--- src/rtl/uart_tx_feeder.sv ---
// Byte FIFO plus pacing FSM feeding uart_tx: one send pulse per byte, spaced
// by a full 10-bit frame plus an idle gap because uart_tx reports no busy.
module uart_tx_feeder #(
  parameter int DEPTH        = 16,
  parameter int CLKS_PER_BIT = 868,
  parameter int SEND_CYCLES  = 10,
  parameter int GAP_CYCLES   = 16
) (
  input  logic                     clk,
  input  logic                     rst,
  input  logic                     wr_en_i,
  input  logic [7:0]               wr_data_i,
  output logic                     full_o,
  output logic                     empty_o,
  output logic [$clog2(DEPTH):0]   count_o,
  output logic                     overflow_o,
  output logic                     tx_send_o,
  output logic [7:0]               tx_data_o,
  output logic                     busy_o
);

  localparam int AW           = $clog2(DEPTH);
  localparam int FRAME_CYCLES = 10 * CLKS_PER_BIT + GAP_CYCLES;
  localparam int TMAX         = (FRAME_CYCLES > SEND_CYCLES) ? FRAME_CYCLES : SEND_CYCLES;
  localparam int TW           = $clog2(TMAX + 1);

  localparam logic [TW-1:0] SEND_LOAD  = TW'(SEND_CYCLES - 1);
  localparam logic [TW-1:0] FRAME_LOAD = TW'(FRAME_CYCLES - 1);
  localparam logic [TW-1:0] TIMER_ONE  = TW'(1);
  localparam logic [TW-1:0] TIMER_ZERO = TW'(0);
  localparam logic [AW:0]   DEPTH_C    = (AW + 1)'(DEPTH);
  localparam logic [AW:0]   COUNT_ZERO = (AW + 1)'(0);
  localparam logic [AW-1:0] PTR_ONE    = AW'(1);

  typedef enum logic [1:0] {
    ST_IDLE = 2'd0,
    ST_SEND = 2'd1,
    ST_WAIT = 2'd2
  } state_t;

  state_t          r_state;
  state_t          w_state_nxt;
  logic [TW-1:0]   r_timer;
  logic [TW-1:0]   w_timer_nxt;
  logic            w_pop;
  logic            w_push;
  logic            w_nonempty;
  logic [AW:0]     w_count_nxt;

  logic [7:0]      r_mem [DEPTH];
  logic [AW-1:0]   r_rd_ptr;
  logic [AW-1:0]   r_wr_ptr;
  logic [AW:0]     r_count;
  logic            r_full;
  logic            r_empty;
  logic            r_overflow;
  logic            r_tx_send;
  logic [7:0]      r_tx_data;
  logic            r_busy;

  assign w_nonempty = (r_count != COUNT_ZERO);

  // Next-state, timer reload and pop decision
  always_comb begin
    w_state_nxt = r_state;
    w_timer_nxt = r_timer;
    w_pop       = 1'b0;
    case (r_state)
      ST_IDLE: begin
        if (w_nonempty) begin
          w_pop       = 1'b1;
          w_timer_nxt = SEND_LOAD;
          w_state_nxt = ST_SEND;
        end else begin
          w_state_nxt = ST_IDLE;
        end
      end
      ST_SEND: begin
        if (r_timer == TIMER_ZERO) begin
          w_timer_nxt = FRAME_LOAD;
          w_state_nxt = ST_WAIT;
        end else begin
          w_timer_nxt = r_timer - TIMER_ONE;
        end
      end
      ST_WAIT: begin
        if (r_timer != TIMER_ZERO) begin
          w_timer_nxt = r_timer - TIMER_ONE;
        end else if (w_nonempty) begin
          // Chain straight into the next send so slots stay exactly one frame apart
          w_pop       = 1'b1;
          w_timer_nxt = SEND_LOAD;
          w_state_nxt = ST_SEND;
        end else begin
          w_state_nxt = ST_IDLE;
        end
      end
      default: begin
        w_timer_nxt = TIMER_ZERO;
        w_state_nxt = ST_IDLE;
      end
    endcase
  end

  // A pop on this edge frees a slot, so a full FIFO can still accept a write
  always_comb begin
    w_push      = wr_en_i && ((r_count != DEPTH_C) || w_pop);
    w_count_nxt = r_count + {{AW{1'b0}}, w_push} - {{AW{1'b0}}, w_pop};
  end

  // FSM state and timer
  always_ff @(posedge clk) begin
    if (rst) begin
      r_state <= ST_IDLE;
      r_timer <= TIMER_ZERO;
    end else begin
      r_state <= w_state_nxt;
      r_timer <= w_timer_nxt;
    end
  end

  // FIFO storage
  always_ff @(posedge clk) begin
    if (w_push) begin
      r_mem[r_wr_ptr] <= wr_data_i;
    end
  end

  // FIFO pointers, occupancy and status flags
  always_ff @(posedge clk) begin
    if (rst) begin
      r_rd_ptr   <= '0;
      r_wr_ptr   <= '0;
      r_count    <= COUNT_ZERO;
      r_full     <= 1'b0;
      r_empty    <= 1'b1;
      r_overflow <= 1'b0;
    end else begin
      if (w_pop) begin
        r_rd_ptr <= r_rd_ptr + PTR_ONE;
      end
      if (w_push) begin
        r_wr_ptr <= r_wr_ptr + PTR_ONE;
      end
      r_count    <= w_count_nxt;
      r_full     <= (w_count_nxt == DEPTH_C);
      r_empty    <= (w_count_nxt == COUNT_ZERO);
      r_overflow <= wr_en_i && !w_push;
    end
  end

  // Registered uart_tx drive and busy indication
  always_ff @(posedge clk) begin
    if (rst) begin
      r_tx_send <= 1'b0;
      r_tx_data <= 8'h00;
      r_busy    <= 1'b0;
    end else begin
      r_tx_send <= (w_state_nxt == ST_SEND);
      r_busy    <= (w_state_nxt != ST_IDLE);
      if (w_pop) begin
        r_tx_data <= r_mem[r_rd_ptr];
      end
    end
  end

  assign full_o     = r_full;
  assign empty_o    = r_empty;
  assign count_o    = r_count;
  assign overflow_o = r_overflow;
  assign tx_send_o  = r_tx_send;
  assign tx_data_o  = r_tx_data;
  assign busy_o     = r_busy;

endmodule

--- config.mk ---
export PLATFORM = ihp-sg13g2
export DESIGN_NAME = uart_tx_feeder
export DESIGN_NICKNAME = d
export VERILOG_FILES = /design/src/rtl/uart_tx_feeder.sv
export SDC_FILE = /design/constraint.sdc
export NUM_CORES = 1
export LEC_CHECK = 0
export BUFFER_PORTS_ARGS = -buffer_cell sg13g2_buf_4
export CORE_MARGIN = 20
export CORE_UTILIZATION = 50
export CTS_CLUSTER_DIAMETER = 200
export DETAILED_ROUTE_END_ITERATION = 6
export MAX_ROUTING_LAYER = Metal4
export PLACE_DENSITY = 0.69
export SLEW_MARGIN = 20
export SYNTH_ARGS = -nofsm -noshare
export SYNTH_HDL_FRONTEND = slang
export SYNTH_SLANG_ARGS = --single-unit
--- constraint.sdc ---
create_clock -name clk -period 2.3 [get_ports clk]
set_clock_uncertainty 0.15 [all_clocks]
set_input_delay 0.23 -clock clk [delete_from_list [all_inputs] [get_ports clk]]
set_output_delay 0.23 -clock clk [all_outputs]
set_load 0.01 [all_outputs]
==> results of run 1 <==
area by class of cell:
cell class | instances | share of cell area
sequential | 169 | 0.460
multi-input combinational | 400 | 0.330
clock buffer | 49 | 0.0836
tie | 169 | 0.0682
timing repair buffer | 82 | 0.0496
inverter | 17 | 0.00525
clock inverter | 9 | 0.00272
timing repair:
item                                   4_1_cts  5_1_grt
resized for setup                            0        0
hold buffers                                 7        0
endpoints found under the hold margin       18        0
layout by cell type, fill, tap and decap left out, types with 8 or more instances in the layout:
cell      instances
a21o_1           11
a21oi_1          24
a22oi_1          25
and2_1           11
buf_1            41
buf_16           16
buf_4            29
buf_8            34
dfrbpq_1        169
inv_1            25
mux2_1          131
mux4_1           32
nand2_1          31
nor2_1           36
nor2b_1          15
nor3_1           11
o21ai_1          15
tiehi           169
xnor2_1           8
cell usage after synthesis:
cell type / count / area, um2
nor4_2: 4 / 87.1
nand2b_1: 5 / 45.4
mux2_1: 131 / 2380
a221oi_1: 4 / 58.1
nand3_1: 5 / 45.4
and3_1: 2 / 25.4
nor2b_2: 1 / 12.7
buf_1: 38 / 276
nor3_1: 11 / 99.8
inv_1: 16 / 87.1
buf_4: 3 / 43.5
o21ai_1: 15 / 136
nor2_2: 6 / 65.3
nor2b_1: 15 / 136
nor3_2: 2 / 32.7
xor2_1: 5 / 72.6
dfrbpq_1: 169 / 8280
and2_1: 11 / 99.8
or2_1: 1 / 9.07
nand3b_1: 4 / 50.8
nor2_1: 36 / 261
xnor2_1: 8 / 116
nand2_2: 2 / 21.8
a21o_1: 11 / 140
inv_2: 1 / 7.26
tiehi: 1 / 7.26
nand2_1: 31 / 225
nor4_1: 4 / 43.5
buf_2: 13 / 118
a21oi_1: 24 / 218
nand2b_2: 1 / 14.5
a22oi_1: 25 / 271
or3_1: 2 / 25.4
and4_1: 1 / 14.5
buf_8: 11 / 259
a21oi_2: 1 / 14.5
mux4_1: 32 / 1220
where the power goes:
part	internal, W	total (W)	switching (W)
combinational	0.00110	0.00218	0.00109
sequential	0.00458	0.00483	0.000247
clock	0.00207	0.00304	0.000968
final timing paths:
check	depth (start not counted)	slack, ns	to	from
min reg2reg	2	0.15	tx_data_o[7]	tx_data_o[7]
max	7	0.24	r_mem[6][5]	r_timer[0]
max reg2reg	7	0.24	r_mem[6][5]	r_timer[0]
min	3	0.08	r_mem[9][5]	wr_data_i[5]
routing by layer:
metal / vias up / wire length (um) / track usage
Metal1: 2789 / - / -
Metal2: 2411 / 13400 / 0.186
Metal3: 37 / 11900 / 0.130
Metal4: 0 / 141 / 0
Metal5: - / 0 / -
per-stage QoR:
step / instances / setup WS, ns / cell area, um2
floorplan: 820 / 0.666 / 16200
global placement: 830 / 0.324 / 16300
detailed placement: 830 / 0.288 / 16300
CTS: 895 / 0.259 / 18000
global route: 895 / 0.0748 / 18000
finish: 895 / 0.241 / 18000
sequential cells by signal, indices dropped and copies added (netlist names):
register / flops
busy_o: 1
count_o: 5
empty_o: 1
full_o: 1
overflow_o: 1
r_mem: 128
r_rd_ptr: 4
r_state: 2
r_timer: 14
r_wr_ptr: 4
tx_data_o: 8
cell families after synthesis:
logic type      count (synthesis)  synth area share
mux                           163             0.240
compound gates                 80            0.0558
flops                         169             0.551
other cells                     1          0.000483
xor+xnor                       13            0.0126
buf+inv                        82            0.0527
simple gates                  144            0.0876
worst max-delay path: cells and delay by family (launching register included):
kind / cells / cell delay [ns]
buf+inv: 1 / 0.17
simple gates: 4 / 0.96
mux: 1 / 0.23
flops: 1 / 0.23
compound gates: 1 / 0.19
==> results.py, run 1 <==
metrics = {
    "finish": {
        "antenna_cells": 0,
        "fillCellCount": 1421,
        "regArea_um2": 8280,
        "final_core_util": 0.612,
        "multiInputGateArea_um2": 5940,
        "area_growth_pct": 19.8,
        "drive_gt1_frac": 0.113,
        "fin_nets": 899,
    },
    "setup_path": {
        "crit_type": "flop to flop",
        "cp-start-kind": "flop",
        "cp_data_required_time_ns": 2.40,
        "arrival_ns": 2.15,
        "path_max_fanout": 8,
        "cp_slowest_cell": "nor2b_2",
        "slowest_delay_ns": 0.30,
        "path_cells": "nor4_2, and4_1, a221oi_1, buf_2, nand2b_1, nor2b_2, mux2_1",
        "worst_setup_path_end_kind": "flop",
    },
    "global_route": {
        "overflow": 0,
        "track_usage": 0.108,
        "grt_start_max_net_pins": 17,
        "grt_pass1_wl_um": 40300,
        "antenna_found_initial": 0,
        "grt_pass1_vias": 5893,
    },
    "timing": {
        "drv_fanout": 1,
        "worst-slew-pin-transition_ns": 0.485,
        "slew_viol_final": 0,
        "rsz0062_at_grt": "no",
        "holdWs_ns": 0.0764,
        "fin_crit_sh": 0.895,
        "timing.setup.tns_ns": 0,
        "slew_headroom": 0.807,
        "hold_viol": 0,
        "period_minus_slack_ns": 2.06,
        "final-setup-viol-count": 0,
        "max_freq_ghz": 0.486,
    },
    "place": {
        "io_buffers": 28,
        "place_congestion": 0.561,
        "dp_hpwl_um": 18800,
    },
    "cts": {
        "root_buffer": "buf_8",
        "htreeDepth": 5,
        "insertion_delay_ns": 0.38,
        "postCtsSetupRepairBufs": 0,
        "cts_tree": "built",
        "cts.sinks": 169,
        "cts_buffers": 49,
        "clk_pin_slew_worst_paths_ns": 0.03,
        "cts.path.max_buffers": 3,
    },
    "pwr": {
        "irDropWorstVdd_uv": 9820,
        "finalPower_w": 0.0101,
        "power.leakage_nw": 835,
        "p_per_area_nw_per_um2": 559,
    },
    "detailed_routing": {
        "ant_nets": 0,
        "via_per_inst": 5.85,
        "drtPass1Iterations": 4,
        "drt_wl_total_um": 25500,
        "vias": 5237,
        "drtIter0Drc": 207,
        "drc": 0,
        "wire_per_inst_um": 28.4,
    },
    "floorplanning": {
        "die_y_um": 213,
        "die_area_um2": 45500,
        "core_area_um2": 29400,
        "start_util": 0.511,
        "die_w_um": 213,
        "rows": 45,
        "taps": 0,
        "pin_count": 29,
    },
    "yosys": {
        "ys_types": 37,
        "ys_warn_count": 1,
        "netlist_instances": 652,
        "yosys_register_bits": 169,
        "synth_area_um2": 15000,
        "synth.avg_cell_area_um2": 23.0,
        "yosysSeqAreaShare": 0.551,
    },
    "job": {
        "drv_cap": 0,
    },
    "status": {
        "status": "finished with violations",
        "failed_checks": "fanout limit",
    },
    "worst_hold_path": {
        "hold_path_class": "input pin to flop",
    },
}
(Power assumes the default switching activity.)
==> inputs of run 2 (changes only) <==
==> constraint.sdc (replaced) <==
create_clock -name clk -period 2.3 [get_ports clk]
set_clock_uncertainty 0.15 [all_clocks]
set_input_delay 0.575 -clock clk [delete_from_list [all_inputs] [get_ports clk]]
set_output_delay 0.575 -clock clk [all_outputs]
set_load 0.01 [all_outputs]
==> results.py, run 2 (synthesized netlist as in run 1, its figures left out) <==
metrics = {
    "status": {
        "status": "finished with violations",
        "failed_checks": "fanout limit",
    },
    "cts": {
        "postCtsSetupRepairBufs": 0,
        "cts_buffers": 49,
        "ctsHoldBuffers": 0,
        "cts_resized": 0,
        "cts.sinks": 169,
        "htreeDepth": 5,
        "clk_pin_slew_worst_paths_ns": 0.03,
        "cts.path.max_buffers": 3,
        "root_buffer": "buf_8",
        "cts_tree": "built",
        "insertion_delay_ns": 0.38,
    },
    "floorplanning": {
        "start_util": 0.511,
        "die_y_um": 213,
        "rows": 45,
        "die_w_um": 213,
        "die_area_um2": 45500,
        "core_area_um2": 29400,
        "taps": 0,
        "pin_count": 29,
    },
    "detailed_routing": {
        "ant_nets": 0,
        "vias": 5211,
        "wire_per_inst_um": 28.1,
        "metal4_length_um": 287,
        "via_per_inst": 5.86,
        "wirelength_metal2_um": 12800,
        "drtPass1Iterations": 4,
        "routed-wl-metal3_um": 11900,
        "drt_wl_total_um": 25000,
        "highest_layer": "Metal4",
        "drc": 0,
        "drtIter0Drc": 214,
    },
    "finish": {
        "regMostFlops": "r_mem",
        "antenna_cells": 0,
        "final_cells": 890,
        "finalInstanceArea_um2": 17900,
        "layout_common_cells": "dfrbpq_1 (169), tiehi (169), mux2_1 (131), buf_1 (46), nor2_1 (36)",
        "fin_nets": 894,
        "drive_gt1_frac": 0.110,
        "largest_reg_flops": 128,
        "area_growth_pct": 18.9,
    },
    "worst_hold_path": {
        "hold_path_class": "flop to flop",
        "hold_end": "tx_data_o[4]",
        "holdPathStages": 2,
        "hold_start": "tx_data_o[4]",
    },
    "setup_path": {
        "rrSetupSlack_ns": 0.27,
        "rr_startpoint": "r_timer[5]",
        "reg2reg_depth": 7,
        "reg2reg_to": "r_mem[14][5]",
        "path_max_fanout": 8,
        "arrival_ns": 2.12,
        "cp-start-kind": "flop",
        "worst_setup_path_end_kind": "flop",
        "crit_type": "flop to flop",
        "cp_data_required_time_ns": 2.39,
    },
    "place": {
        "dp_cells": 832,
        "place_congestion": 0.566,
        "post_dp_cell_area_um2": 16300,
        "dp_hpwl_um": 18600,
        "io_buffers": 28,
    },
    "timing": {
        "worst-slew-pin-transition_ns": 0.496,
        "rsz0062_at_grt": "no",
        "fin_crit_sh": 0.881,
        "max_freq_ghz": 0.493,
        "final-setup-viol-count": 0,
        "drv_fanout": 1,
        "slew_viol_final": 0,
        "slew_headroom": 0.802,
        "hold_viol": 0,
        "timing.setup.tns_ns": 0,
        "period_minus_slack_ns": 2.03,
    },
    "pwr": {
        "finalPower_w": 0.0100,
        "power.leakage_nw": 846,
        "irDropWorstVdd_uv": 7320,
        "p_per_area_nw_per_um2": 562,
    },
    "global_route": {
        "grt_pass1_vias": 5799,
        "grt_start_max_net_pins": 17,
        "grt_pass1_wl_um": 39300,
        "track_usage": 0.105,
        "antenna_found_initial": 0,
        "overflow": 0,
    },
    "job": {
        "drv_cap": 0,
    },
}
[run 2: cell count changes in the layout (fill, tap and decap cells not counted)]
cell / previous run / this run
buf_8: 34 / 33
buf_1: 41 / 46
buf_4: 29 / 28
buf_2: 4 / 3
dlygate4sd3_1: 7 / 0
[run 2: routing by layer]
layer	up-vias	track usage
Metal1	2789	-
Metal2	2354	0.177
Metal3	68	0.129
Metal4	0	0
Metal5	-	-
[run 2: layout make-up]
| type | count | area (um2) |
|---|---|---|
| fillers | 1417 | 11500 |
| flip-flops and latches | 169 | 8280 |
| multi-input cells | 400 | 5940 |
| clock buffers | 49 | 1500 |
| tie cells | 169 | 1230 |
| repair buffers | 77 | 767 |
| inverters | 17 | 94.3 |
| clock inverters | 9 | 49.0 |
[run 2: metrics by stage]
stage	setup slack, ns	hold slack, ns	utilization
after CTS	0.260	0.155	0.608
after global routing	0.100	0.149	0.608
after detailed placement	0.294	0.146	0.555
final	0.273	0.152	0.608
after floorplan	0.666	0.132	-
after global placement	0.329	0.142	0.555
[run 2: report_power, final]
part	total (W)	internal, W	switching, W
combinational	0.00218	0.00108	0.00110
clock	0.00304	0.00207	0.000962
sequential	0.00482	0.00458	0.000236
[run 2: critical path: stages (launching register included)]
cell	delay (ns)
dfrbpq_1	0.22
nor4_2	0.19
and4_1	0.29
a221oi_1	0.20
buf_2	0.17
nand2b_1	0.17
nor2_2	0.28
mux2_1	0.23
[run 2: worst max-delay path by stage]
stage / startpoint / end
after floorplan: r_timer[0] / r_mem[9][0]
after global placement: r_timer[5] / r_mem[9][4]
after detailed placement: r_timer[0] / r_mem[9][1]
after CTS: r_timer[5] / r_mem[14][5]
after global routing: r_timer[2] / r_mem[7][0]
final: r_timer[5] / r_mem[14][5]
==> inputs of run 3 (changes only) <==
BUFFER_PORTS_ARGS = -buffer_cell sg13g2_buf_2   (was -buffer_cell sg13g2_buf_4)
MAX_ROUTING_LAYER = unset   (was Metal4)
==> results.py, run 3 (synthesized netlist as in run 1, its figures left out) <==
metrics = {
    "setup_path": {
        "cp_data_required_time_ns": 2.40,
        "critPathLaunch": "r_timer[0]",
        "crit_end": "r_mem[1][5]",
        "reg2reg_depth": 6,
        "cp-start-kind": "flop",
        "path_max_fanout": 8,
        "rr_startpoint": "r_timer[0]",
        "arrival_ns": 2.18,
        "rrSetupSlack_ns": 0.22,
        "crit_type": "flop to flop",
        "worst_setup_path_end_kind": "flop",
        "reg2reg_to": "r_mem[1][5]",
    },
    "global_route": {
        "grt_pass1_vias": 5718,
        "grt_pass1_wl_um": 39200,
        "antenna_found_initial": 0,
        "overflow": 0,
        "track_usage": 0.0755,
        "grt_start_max_net_pins": 17,
    },
    "floorplanning": {
        "die_area_um2": 45500,
        "pin_count": 29,
        "taps": 0,
        "die_y_um": 213,
        "rows": 45,
        "start_util": 0.511,
        "die_w_um": 213,
        "core_area_um2": 29400,
    },
    "worst_hold_path": {
        "hold_path_class": "flop to flop",
    },
    "pwr": {
        "power.switching_w": 0.00232,
        "power.leakage_nw": 848,
        "p_per_area_nw_per_um2": 565,
        "p_sw_frac": 0.231,
        "irDropWorstVdd_uv": 6110,
        "p_comb_frac": 0.217,
        "p_clk_frac": 0.302,
        "p_int_w": 0.00771,
        "seqPwrFrac": 0.481,
    },
    "detailed_routing": {
        "via_per_inst": 6.01,
        "wirelength_metal2_um": 13200,
        "drtIter0Drc": 233,
        "ant_nets": 0,
        "routed-wl-metal3_um": 11400,
        "drtPass1Iterations": 4,
        "metal4_length_um": 654,
        "drc": 0,
        "vias": 5367,
        "drt_wl_total_um": 25400,
        "wire_per_inst_um": 28.4,
    },
    "cts": {
        "cts_resized": 0,
        "cts.path.max_buffers": 3,
        "ctsHoldBuffers": 0,
        "insertion_delay_ns": 0.37,
        "cts_buffers": 49,
        "root_buffer": "buf_8",
        "cts.sinks": 169,
        "htreeDepth": 5,
        "postCtsSetupRepairBufs": 0,
        "clk_pin_slew_worst_paths_ns": 0.03,
        "cts_tree": "built",
    },
    "place": {
        "io_buffers": 28,
        "place_congestion": 0.480,
        "dp_hpwl_um": 18600,
    },
    "timing": {
        "drv_fanout": 1,
        "period_minus_slack_ns": 2.08,
        "hold_viol": 0,
        "max_freq_ghz": 0.481,
        "worst-slew-pin-transition_ns": 0.525,
        "slew_headroom": 0.791,
        "timing.setup.tns_ns": 0,
        "rsz0062_at_grt": "no",
        "final-setup-viol-count": 0,
        "fin_crit_sh": 0.904,
        "slew_viol_final": 0,
    },
    "finish": {
        "largest_reg_flops": 128,
        "regMostFlops": "r_mem",
        "area_growth_pct": 18.1,
        "layout_common_cells": "dfrbpq_1 (169), tiehi (169), mux2_1 (131), buf_1 (47), nor2_1 (36)",
        "fin_nets": 897,
        "drive_gt1_frac": 0.112,
        "final_core_util": 0.603,
        "antenna_cells": 0,
    },
    "status": {
        "failed_checks": "fanout limit",
        "status": "finished with violations",
    },
    "job": {
        "drv_cap": 0,
    },
}
## run 3: cell count changes in the layout (fill, tap and decap cells not counted)
cell / delta
buf_2: +30
buf_4: -28
buf_1: +1
## run 3: area by class of cell
cell class / count / area (um2)
inverters: 17 / 94.3
tie cells: 169 / 1230
fillers: 1411 / 11700
clock buffers: 49 / 1500
flip-flops and latches: 169 / 8280
multi-input cells: 400 / 5940
repair buffers: 80 / 640
clock inverters: 9 / 49.0
## run 3: through the flow
| step | std cells | setup WS, ns | total power, W | hold slack (ns) | instance area (um2) |
|---|---|---|---|---|---|
| 6_report | 893 | 0.220 | 0.0100 | 0.145 | 17700 |
| 5_1_grt | 893 | 0.0718 | 0.0104 | 0.165 | 17700 |
| 3_5_place_dp | 835 | 0.278 | 0.00701 | 0.141 | 16200 |
| 4_1_cts | 893 | 0.237 | 0.0101 | 0.149 | 17700 |
| 2_1_floorplan | 820 | 0.666 | 0.00655 | 0.132 | 16200 |
| 3_3_place_gp | 835 | 0.276 | 0.00696 | 0.141 | 16200 |
## run 3: routing by layer
layer   GRT usage  vias up  part of all wire
Metal1          -     2790                 -
Metal3      0.123      104              0.45
Metal2      0.185     2471              0.52
Metal4   0.000687        2             0.026
Metal5          0        -           0.00016
## run 3: worst min-delay path by stage
stage / end / slack (ns) / depth (start not counted) / from
after floorplan: r_timer[10] / 0.13 / 2 / r_timer[10]
after global placement: tx_data_o[4] / 0.14 / 2 / tx_data_o[4]
after detailed placement: tx_data_o[4] / 0.14 / 2 / tx_data_o[4]
after CTS: tx_data_o[4] / 0.15 / 2 / tx_data_o[4]
after global routing: tx_data_o[0] / 0.17 / 2 / tx_data_o[0]
final: tx_data_o[4] / 0.14 / 2 / tx_data_o[4]
## run 3: power groups by stage
stage	clock (W)	combinational (W)	sequential (W)
CTS	0.00306	0.00217	0.00483
finish	0.00303	0.00217	0.00482
global route	0.00319	0.00237	0.00486
floorplan	0	0.00180	0.00475
detailed placement	0	0.00216	0.00485
global placement	0	0.00213	0.00483
## run 3: critical path: stages, from the launching register on
cell and delay [ns]:
dfrbpq_1 0.23, nor4_2 0.20, and4_1 0.29, a221oi_1 0.27, or3_1 0.25, nor2_2 0.31
mux2_1 0.24
